===== config.mk =====
export PLATFORM = ihp-sg13g2
export DESIGN_NAME = register_file
export DESIGN_NICKNAME = d
export VERILOG_FILES = /design/src/rtl/register_file.sv
export SDC_FILE = /design/constraint.sdc
export NUM_CORES = 1
export LEC_CHECK = 0
export BUFFER_PORTS_ARGS = -buffer_cell sg13g2_buf_2
export CAP_MARGIN = 5
export CORE_MARGIN = 17
export CORE_UTILIZATION = 59
export DETAILED_ROUTE_END_ITERATION = 8
export GPL_ROUTABILITY_DRIVEN = 0
export GPL_TIMING_DRIVEN = 0
export PLACE_DENSITY = 0.91
export RECOVER_POWER = 25
export SYNTH_ARGS = -nofsm -noshare
export SYNTH_HDL_FRONTEND = slang
export SYNTH_SLANG_ARGS = --single-unit
export TNS_END_PERCENT = 10

===== constraint.sdc =====
create_clock -name clk -period 0.9 [get_ports clk]
set_input_delay 0.135 -clock clk [delete_from_list [all_inputs] [get_ports clk]]
set_output_delay 0.135 -clock clk [all_outputs]
set_load 0.05 [all_outputs]

===== src/rtl/register_file.sv =====
// 8-entry register file for the single-cycle MCU datapath: two combinational read
// ports (A-bus, B-mux), one synchronous write port from bus_D, plus write statistics.
module register_file #(
  parameter int DATA_WIDTH = 8,
  parameter int ADDR_WIDTH = 3,
  parameter bit BYPASS     = 1'b0,
  parameter bit ZERO_R0    = 1'b0
) (
  input  logic                  clk,
  input  logic                  reset,
  input  logic                  RW,
  input  logic [ADDR_WIDTH-1:0] DA,
  input  logic [ADDR_WIDTH-1:0] AA,
  input  logic [ADDR_WIDTH-1:0] BA,
  input  logic [DATA_WIDTH-1:0] D_data,
  output logic [DATA_WIDTH-1:0] registerA,
  output logic [DATA_WIDTH-1:0] registerB,
  output logic [ADDR_WIDTH-1:0] last_write_addr,
  output logic [7:0]            write_count
);

  localparam int DEPTH = 1 << ADDR_WIDTH;

  logic [DATA_WIDTH-1:0] regs_q [DEPTH];
  logic [DATA_WIDTH-1:0] regs_d [DEPTH];
  logic [ADDR_WIDTH-1:0] last_write_addr_q, last_write_addr_d;
  logic [7:0]            write_count_q, write_count_d;
  logic                  dest_is_zero;
  logic                  write_commit;

  // A write to a hardwired R0 is discarded entirely, including its statistics.
  assign dest_is_zero = (DA == '0);
  assign write_commit = RW && !(ZERO_R0 && dest_is_zero);

  always_comb begin
    for (int i = 0; i < DEPTH; i++) begin
      regs_d[i] = regs_q[i];
      if (write_commit && (DA == ADDR_WIDTH'(i))) begin
        regs_d[i] = D_data;
      end
    end
    last_write_addr_d = last_write_addr_q;
    write_count_d     = write_count_q;
    if (write_commit) begin
      last_write_addr_d = DA;
      write_count_d     = write_count_q + 8'd1;
    end
  end

  always_ff @(posedge clk) begin
    if (reset) begin
      for (int i = 0; i < DEPTH; i++) begin
        regs_q[i] <= '0;
      end
      last_write_addr_q <= '0;
      write_count_q     <= '0;
    end else begin
      for (int i = 0; i < DEPTH; i++) begin
        regs_q[i] <= regs_d[i];
      end
      last_write_addr_q <= last_write_addr_d;
      write_count_q     <= write_count_d;
    end
  end

  // Bypass only applies to committed writes, so a hardwired R0 still reads 0.
  function automatic logic [DATA_WIDTH-1:0] read_port(input logic [ADDR_WIDTH-1:0] addr);
    logic [DATA_WIDTH-1:0] value;
    value = regs_q[addr];
    if (BYPASS && write_commit && (DA == addr)) begin
      value = D_data;
    end
    if (ZERO_R0 && (addr == '0)) begin
      value = '0;
    end
    return value;
  endfunction

  always_comb begin
    registerA = read_port(AA);
    registerB = read_port(BA);
  end

  assign last_write_addr = last_write_addr_q;
  assign write_count     = write_count_q;

endmodule


Word level (Yosys, flattened, before mapping). Memory sizes are Yosys's and may differ from the RTL's. Cells that the tools add are included.

Register bits: 11. RAM bits: 64. Memories: 1.

$add $sub $neg: 1. Eq/ne operators: 15. Multiplexer cells: 19. Bitwise operators: 8. Reductions and logical operators: 17.

Memory list: regs_q (words 8, width 8, rd ports 2, clocked after Yosys merged registers in 0, write ports 8, RTL line 24) `logic [DATA_WIDTH-1:0] regs_q [DEPTH];`.

Operator list (count): 8-bit two-way mux (16); 2-bit AND reduction (8); 3-bit == test (second input constant) (4); 8-bit by 1-bit adder with 8-bit output (second input constant) (1); 1-bit logical AND (8); 1-bit != test (second input constant) (8); 1-bit bitwise OR (8); 3-bit by 2-bit == test with 1-bit output (second input constant) (2); 3-bit by 1-bit == test with 1-bit output (second input constant) (1); 3-bit zero test (1); 1-bit two-way mux (3).

Depth between registers and ports, before layout. Gate-level depths: netlist of run 1.

Word-level depth: 5. Depth in mapped cells: 5.

Worst setup path before layout of run 1. No wires, ideal clock.

Path type: input-to-output. Start point: input port AA[2]. End point: output port registerA[0]. Arrival time: 0.842 ns. Data required time: 0.765 ns. Path slack: -0.077 ns. Cell stages on the path: 4. Cell sequence: buf_4 > buf_8 > mux4_1 > mux2_1.

Longest elaborated chain between the ends: 1.

Ends and longest elaborated chain: start, declared (RTL line 13) `input logic [ADDR_WIDTH-1:0] AA,`; memory read 8 x 8 bit; end, declared (RTL line 16) `output logic [DATA_WIDTH-1:0] registerA,`.

Every way passes these cells.

==> results.sh, run 1 <==
export IMPL_num_rows=30
export IMPL_skew_ps=5.596
export IMPL_crit_arrival_ps=1010
export IMPL_die_w_um=150.2
export IMPL_drv_slew=0
export IMPL_powerDensity_nw_per_um2=794.8
export IMPL_yosysMostFrequentCell="dfrbpq_1"
export IMPL_fmax_ghz=0.8735
export IMPL_drc=0
export IMPL_synthFlopType="dfrbpq_1"
export IMPL_combPwrFrac=0.096
export IMPL_fin_cells=519
export IMPL_design_die_area_um2=22550
export IMPL_finalHoldViolations=0
export IMPL_portBuffers=28
export IMPL_min_period_ps=1145
export IMPL_cts_made_buffers=17
export IMPL_clk_pin_slew_worst_paths_ps=40
export IMPL_p_int_w=0.006498
export IMPL_grt_ovfl_total=0
export IMPL_ys_ff_latch=75
export IMPL_h_tree_depth=4
export IMPL_grt_pass1_wl_um=25340
export IMPL_track_usage=0.1054
export IMPL_crit_reg2reg_launch="write_count[0]"
export IMPL_ant_nets=0
export IMPL_dieHeight_um=150.2
export IMPL_cts_tree="done"
export IMPL_synth_area_top_cells="dfrbpq_1 (46%), mux2_1 (16%), mux4_1 (15%)"
export IMPL_rsz0062_at_grt="true"
export IMPL_synth_commonest_cells="dfrbpq_1 (75), mux2_1 (72), nor2b_1 (64)"
export IMPL_cp_max_fo=3
export IMPL_area_growth_syn_to_layout_pct=24.44
export IMPL_fanout_violations=1
export IMPL_ys_seq_area_frac=0.4616
export IMPL_dp_cells=480
export IMPL_min_path_type="input pin to register"
export IMPL_p_sw_frac=0.1745
export IMPL_violations="fanout limit, setup timing"
export IMPL_hpwl_um=11660
export IMPL_cts_root_buffer="buf_4"
export IMPL_setup_ws_ps=-244.8
export IMPL_relSlewSlack=0.8610
export IMPL_syn_area_per_cell_um2=21.93
export IMPL_viasPerCell=6.279
export IMPL_crit_start="regs_q[6][3]"
export IMPL_required_ps=760
export IMPL_yosysWarnings=1
export IMPL_nWellTaps=0
export IMPL_grt_pass1_vias=3384
export IMPL_totalWireLength_um=16900
export IMPL_yosysTopAreaCellShare=0.4616
export IMPL_critPathCaptureType="output pin"
export IMPL_clk_path_buf_depth=2
export IMPL_startpoint_type="register"
export IMPL_synth_top_cell_by_area="dfrbpq_1"
export IMPL_drtIter0Drc=267
export IMPL_final_layout_size_suffix_gt1_frac=0.2582
export IMPL_nets=526
export IMPL_power_switching_w=0.001374
export IMPL_ioPinCount=47
export IMPL_fin_crit_sh=1.272
export IMPL_status="finished, violations left"
export IMPL_grt_max_degree=17
export IMPL_worstHoldStart="RW"
export IMPL_syn_inst=363
export IMPL_drt_pass1_iterations=4
export IMPL_routed_via_count=3259
export IMPL_fin_util=0.7550
export IMPL_routedWlPerCell_um=32.55
export IMPL_peakVddDrop_mv=13.62
export IMPL_setup_viol=53
export IMPL_clock_sinks=75
export IMPL_core_area_um2=13120
export IMPL_start_util=0.6068
export IMPL_antenna_found_initial=0
export IMPL_clk_insertion_delay_late_ps=340
export IMPL_p_leak_nw=287.3
export IMPL_seqPwrFrac=0.592
export IMPL_clkPwrFrac=0.312
export IMPL_drv_cap=0
export IMPL_synth_area_um2=7960
export IMPL_ys_types=24
export IMPL_worst_slew_pin_slew_ps=348.6
export IMPL_diodes=0
export IMPL_worstSetupPathType="register to output pin"
export IMPL_fill_cells=495
## placed cells by master, fill, tap and decap left out, types with 4 or more instances in the layout
master and count:
a21oi_1 15, buf_1 44, buf_2 17, buf_4 13, buf_8 43, dfrbpq_1 32
dfrbpq_2 43, inv_1 7, mux2_1 56, mux2_2 16, mux4_1 32, nand2_1 22
nand2b_1 5, nand4_1 7, nor2_1 5, nor2b_1 64, o21ai_1 4, or3_1 4
tiehi 75
## final timing paths
check,end,slack [ps],depth (start not counted)
setup / recovery,registerA[3],-240,3
hold / removal,last_write_addr[2],20,3
setup reg to reg,write_count[5],80,4
hold reg to reg,regs_q[7][1],310,2
## critical path: stages, from the launching register on
cell and delay, ps:
dfrbpq_2 190, mux4_1 220, mux2_2 170, buf_8 100
## power groups by stage
stage	combinational, W	clock [W]	sequential, W
detailed placement	0.000683	0	0.00469
CTS	0.000737	0.00246	0.00465
global placement	0.000646	0	0.00468
floorplan	0.000511	0	0.00470
finish	0.000756	0.00246	0.00466
global route	0.000794	0.00263	0.00466
## layer usage
metal / global-route usage / share of wire / wire [um]
Metal5: 0 / 0.0017 / 28
Metal4: 0.01003 / 0.082 / 1381
Metal3: 0.1481 / 0.38 / 6468
Metal2: 0.2801 / 0.53 / 9017
## stage by stage
step	TNS [ps]	power [W]	setup WS (ps)	cell area [um^2]	hold slack, ps
after floorplan	-516.8	0.005212	-52.47	8559	264.5
after global placement	-3659	0.005328	-190.9	8813	295.0
after detailed placement	-24570	0.005371	-615.5	8921	306.3
after CTS	-3467	0.007849	-250.0	9827	15.60
after global routing	-9246	0.008084	-294.6	9905	3.171
final	-5961	0.007872	-244.8	9905	21.36
## state kept, by name, indices dropped and copies added (netlist names)
signal,cells
write_count,8
last_write_addr,3
regs_q,64
## cell families after synthesis
kind of cell,Yosys count,synth area share
xor+xnor,4,0.007294
other cells,1,0.0009118
compound gates,19,0.02165
buf+inv,45,0.06155
flops,75,0.4616
mux,104,0.3173
simple gates,115,0.1297
## cell type report
class	instances	area, um^2	area share
clock inverters	5	27.22	0.002748
repair buffers	50	760.2	0.07675
flip-flops and latches	75	3752	0.3788
tie cells	75	544.3	0.05496
plain buffers	43	528.0	0.05331
clock buffers	27	464.5	0.04689
inverters	2	10.89	0.001099
multi-input cells	242	3817	0.3854
## what timing repair did
item	4_1_cts	5_1_grt
hold buffers	1	0
resized for setup	76	27
endpoints found under the hold margin	1	0
pin swaps	0	1
setup buffers	3	3
endpoints found under the setup margin	25	40
(Power assumes the default switching activity.)
==> inputs of run 2 (changes only) <==
--- a/config.mk
+++ b/config.mk
@@ -14,6 +14,7 @@
 export GPL_TIMING_DRIVEN = 0
 export PLACE_DENSITY = 0.91
 export RECOVER_POWER = 25
+export SKIP_CTS_REPAIR_TIMING = 1
 export SYNTH_ARGS = -nofsm -noshare
 export SYNTH_HDL_FRONTEND = slang
 export SYNTH_SLANG_ARGS = --single-unit
==> results.sh, run 2 (same netlist as run 1, synthesis figures left out) <==
export IMPL_cp_slowest_stage_delay_ps=220
export IMPL_rsz0062_at_grt="true"
export IMPL_relSlewSlack=0.8630
export IMPL_cpMaxStageDelayCell="mux4_1"
export IMPL_grt_busiest_layer="Metal2"
export IMPL_start_util=0.6068
export IMPL_setup_viol=26
export IMPL_design_die_area_um2=22550
export IMPL_grt_pass1_vias=3327
export IMPL_skew_ps=5.008
export IMPL_register_area_um2=3730
export IMPL_cp_top_family="multiplexers"
export IMPL_cts_root_buffer="buf_4"
export IMPL_cts_tree="done"
export IMPL_grt_ovfl_total=0
export IMPL_hold_depth=3
export IMPL_regMostFlops="regs_q"
export IMPL_use_metal3=0.1473
export IMPL_p_leak_nw=291.1
export IMPL_peakVddDrop_mv=8.690
export IMPL_min_path_type="input pin to register"
export IMPL_crit_arrival_ps=1020
export IMPL_clock_sinks=75
export IMPL_fmax_ghz=0.8646
export IMPL_fin_setup_tns_ps=-4487
export IMPL_largest_reg_flops=64
export IMPL_reg2reg_depth=4
export IMPL_fin_crit_sh=1.285
export IMPL_powerDensity_nw_per_um2=801.8
export IMPL_grt_max_degree=17
export IMPL_final_layout_size_suffix_gt1_frac=0.2345
export IMPL_hold_slack_ps=21.37
export IMPL_diodes=0
export IMPL_antenna_found_initial=0
export IMPL_area_growth_syn_to_layout_pct=23.36
export IMPL_clk_insertion_delay_late_ps=340
export IMPL_cp_num_buf_inv=1
export IMPL_required_ps=760
export IMPL_drv_slew=0
export IMPL_cp_max_fo=3
export IMPL_critPathCaptureType="output pin"
export IMPL_grt_util_metal2=0.2619
export IMPL_dieHeight_um=150.2
export IMPL_path_cells="mux4_1 > mux2_2 > buf_8"
export IMPL_ioPinCount=47
export IMPL_crit_cells=3
export IMPL_fanout_violations=1
export IMPL_routed_via_count=3277
export IMPL_status="finished, violations left"
export IMPL_setup_ws_ps=-256.6
export IMPL_h_tree_depth=4
export IMPL_worst_slew_pin_slew_ps=343.5
export IMPL_drv_cap=0
export IMPL_totalWireLength_um=16690
export IMPL_startpoint_type="register"
export IMPL_final_cell_mix="tiehi (75), nor2b_1 (64), mux2_1 (56)"
export IMPL_violations="fanout limit, setup timing"
export IMPL_num_rows=30
export IMPL_min_period_ps=1157
export IMPL_drt_pass1_iterations=4
export IMPL_routedWlPerCell_um=32.35
export IMPL_grt_pass1_wl_um=24180
export IMPL_hpwl_um=11660
export IMPL_nWellTaps=0
export IMPL_drtIter0Drc=190
export IMPL_drc=0
export IMPL_clk_path_buf_depth=2
export IMPL_final_common_cell="tiehi"
export IMPL_worstSetupPathType="register to output pin"
export IMPL_dp_slack_ps=-615.5
export IMPL_ant_nets=0
export IMPL_grt_use_metal4=0.005116
export IMPL_core_area_um2=13120
export IMPL_clk_pin_slew_worst_paths_ps=40
export IMPL_cts_made_buffers=17
export IMPL_nets=523
export IMPL_finalHoldViolations=0
export IMPL_die_w_um=150.2
export IMPL_portBuffers=28
export IMPL_track_usage=0.1002
export IMPL_fill_cells=510
export IMPL_multi_input_area_um2=3817
export IMPL_viasPerCell=6.351
-- run 2: through the flow --
stage                       util  cell area, um^2  cells  power, W
final                     0.7485             9820    516  0.007874
after global routing      0.7485             9820    516  0.008082
after CTS                 0.7176             9413    512  0.007787
after detailed placement  0.6801             8921    480  0.005371
after global placement    0.6718             8813    465  0.005328
after floorplan                -             8559    437  0.005212
-- run 2: layout make-up --
type / count / share of cell area
Clock buffer: 27 / 0.04730
Inverter: 2 / 0.001109
Buffer: 43 / 0.04989
Timing Repair Buffer: 47 / 0.07483
Sequential cell: 75 / 0.3799
Tie cell: 75 / 0.05543
Multi-Input combinational cell: 242 / 0.3888
Clock inverter: 5 / 0.002772
-- run 2: final timing paths --
path / endpoint / slack, ps / start
worst max-delay path: registerB[7] / -260 / regs_q[2][7]
worst min-delay path: last_write_addr[2] / 20 / RW
worst max register to register: write_count[7] / 90 / write_count[2]
worst min register to register: write_count[7] / 320 / write_count[7]
-- run 2: tightest hold or removal path, cell delays in order --
cell	delay [ps]
buf_8	60
nand2_1	60
a21oi_1	70
-- run 2: power by group --
| part | internal [W] | total, W | switching, W |
|---|---|---|---|
| Sequential | 0.00462 | 0.00466 | 0.0000423 |
| Clock | 0.00148 | 0.00247 | 0.000985 |
| Combinational | 0.000398 | 0.000749 | 0.000351 |
| Total | 0.00649 | 0.00787 | 0.00138 |
-- run 2: routing by layer --
metal	part of all wire	wire length [um]
Metal2	0.52	8678
Metal3	0.38	6415
Metal4	0.090	1503
Metal5	0.0058	96
==> inputs of run 3 (changes only) <==
--- a/config.mk
+++ b/config.mk
@@ -6,9 +6,11 @@
 export NUM_CORES = 1
 export LEC_CHECK = 0
 export BUFFER_PORTS_ARGS = -buffer_cell sg13g2_buf_2
-export CAP_MARGIN = 5
+export CAP_MARGIN = 20
+export CORE_ASPECT_RATIO = 1.2
 export CORE_MARGIN = 17
 export CORE_UTILIZATION = 59
+export CTS_CLUSTER_DIAMETER = 150
 export DETAILED_ROUTE_END_ITERATION = 8
 export GPL_ROUTABILITY_DRIVEN = 0
 export GPL_TIMING_DRIVEN = 0
==> results.sh, run 3 (same netlist as run 1, synthesis figures left out) <==
export IMPL_p_leak_nw=293.0
export IMPL_routed_via_count=3174
export IMPL_cts_tree="done"
export IMPL_routedWlPerCell_um=31.78
export IMPL_crit_reg2reg_launch="write_count[2]"
export IMPL_powerDensity_nw_per_um2=794.4
export IMPL_rrSetupSlack_ps=50
export IMPL_required_ps=760
export IMPL_clk_pin_slew_worst_paths_ps=40
export IMPL_largest_reg_flops=64
export IMPL_fill_cells=501
export IMPL_fin_crit_sh=1.264
export IMPL_design_die_area_um2=22580
export IMPL_drt_pass1_iterations=4
export IMPL_dp_slack_ps=-627.9
export IMPL_fanout_violations=1
export IMPL_viasPerCell=6.151
export IMPL_num_rows=33
export IMPL_relSlewSlack=0.8774
export IMPL_nets=523
export IMPL_grt_pass1_vias=3241
export IMPL_clk_path_buf_depth=2
export IMPL_core_area_um2=13170
export IMPL_min_period_ps=1138
export IMPL_start_util=0.6043
export IMPL_worstSetupEndpoint="registerB[2]"
export IMPL_crit_arrival_ps=1000
export IMPL_regMostFlops="regs_q"
export IMPL_reg2reg_depth=4
export IMPL_grt_ovfl_total=0
export IMPL_violations="fanout limit, setup timing"
export IMPL_die_w_um=140.0
export IMPL_clock_sinks=75
export IMPL_status="finished, violations left"
export IMPL_finalPower_w=0.007852
export IMPL_path_cells="mux4_1 > mux2_2 > buf_8"
export IMPL_h_tree_depth=4
export IMPL_cp_max_fo=3
export IMPL_grt_pass1_wl_um=23770
export IMPL_drv_cap=0
export IMPL_ioPinCount=47
export IMPL_antenna_found_initial=0
export IMPL_portBuffers=28
export IMPL_grt_max_degree=17
export IMPL_track_usage=0.09788
export IMPL_drv_slew=0
export IMPL_nWellTaps=0
export IMPL_hold_depth=3
export IMPL_final_common_cell="tiehi"
export IMPL_startpoint_type="register"
export IMPL_cts_root_buffer="buf_4"
export IMPL_min_path_type="input pin to register"
export IMPL_peakVddDrop_mv=9.249
export IMPL_diodes=0
export IMPL_worstSetupPathType="register to output pin"
export IMPL_cts_made_buffers=17
export IMPL_worst_slew_pin_slew_ps=307.5
export IMPL_skew_ps=6.987
export IMPL_register_area_um2=3727
export IMPL_dieHeight_um=161.2
export IMPL_area_growth_syn_to_layout_pct=24.19
export IMPL_critPathCaptureType="output pin"
export IMPL_crit_start="regs_q[7][2]"
export IMPL_cp_slowest_stage_delay_ps=220
export IMPL_cpMaxStageDelayCell="mux4_1"
export IMPL_multi_input_area_um2=3817
export IMPL_setup_ws_ps=-237.9
export IMPL_final_cell_mix="tiehi (75), nor2b_1 (64), mux2_1 (56)"
export IMPL_hpwl_um=11440
export IMPL_drc=0
export IMPL_totalWireLength_um=16400
export IMPL_r2r_end="write_count[7]"
export IMPL_rsz0062_at_grt="true"
export IMPL_setup_viol=16
export IMPL_final_layout_size_suffix_gt1_frac=0.2461
export IMPL_fmax_ghz=0.8788
export IMPL_finalHoldViolations=0
export IMPL_ant_nets=0
export IMPL_clk_insertion_delay_late_ps=340
export IMPL_drtIter0Drc=268
-- run 3: how the worst min path moves through the flow --
stage / start / endpoint / slack [ps]
global placement: last_write_addr[1] / last_write_addr[1] / 290
global route: RW / last_write_addr[2] / 10
detailed placement: last_write_addr[0] / last_write_addr[0] / 300
finish: RW / last_write_addr[2] / 30
CTS: DA[1] / last_write_addr[1] / -3
floorplan: DA[2] / last_write_addr[2] / 260
-- run 3: metrics by stage --
stage / setup TNS, ps / cells / cell area (um^2) / hold WS (ps) / util
floorplan: -516.8 / 437 / 8559 / 264.5 / -
global placement: -3937 / 465 / 8813 / 293.8 / 0.6690
detailed placement: -26400 / 480 / 8921 / 299.6 / 0.6773
CTS: -9013 / 512 / 9413 / -3.213 / 0.7146
global route: -4409 / 516 / 9885 / 13.62 / 0.7504
finish: -3521 / 516 / 9885 / 31.10 / 0.7504
-- run 3: worst max-delay path: cells and delay by family (launching register included) --
family,cells,cell delay [ps]
flip-flops,1,190
buffers and inverters,1,100
multiplexers,2,380
-- run 3: layout make-up --
cell class	instances	area share
repair buffers	47	0.07783
tie cells	75	0.05507
flip-flops and latches	75	0.3770
clock buffers	27	0.04699
inverters	2	0.001101
plain buffers	43	0.05305
clock inverters	5	0.002753
multi-input cells	242	0.3862
-- run 3: report_power, final --
group	switching, W	internal [W]
Sequential	0.0000401	0.00461
Clock	0.000966	0.00148
Combinational	0.000347	0.000403
Total	0.00135	0.00650
-- run 3: per-layer routing --
metal | track usage | part of all wire | routed length (um) | up-vias
Metal5 | 0 | 0.0030 | 49 | -
Metal4 | 0.006540 | 0.055 | 899 | 5
Metal3 | 0.1367 | 0.38 | 6261 | 99
Metal2 | 0.2641 | 0.56 | 9188 | 1474
Metal1 | - | - | - | 1596
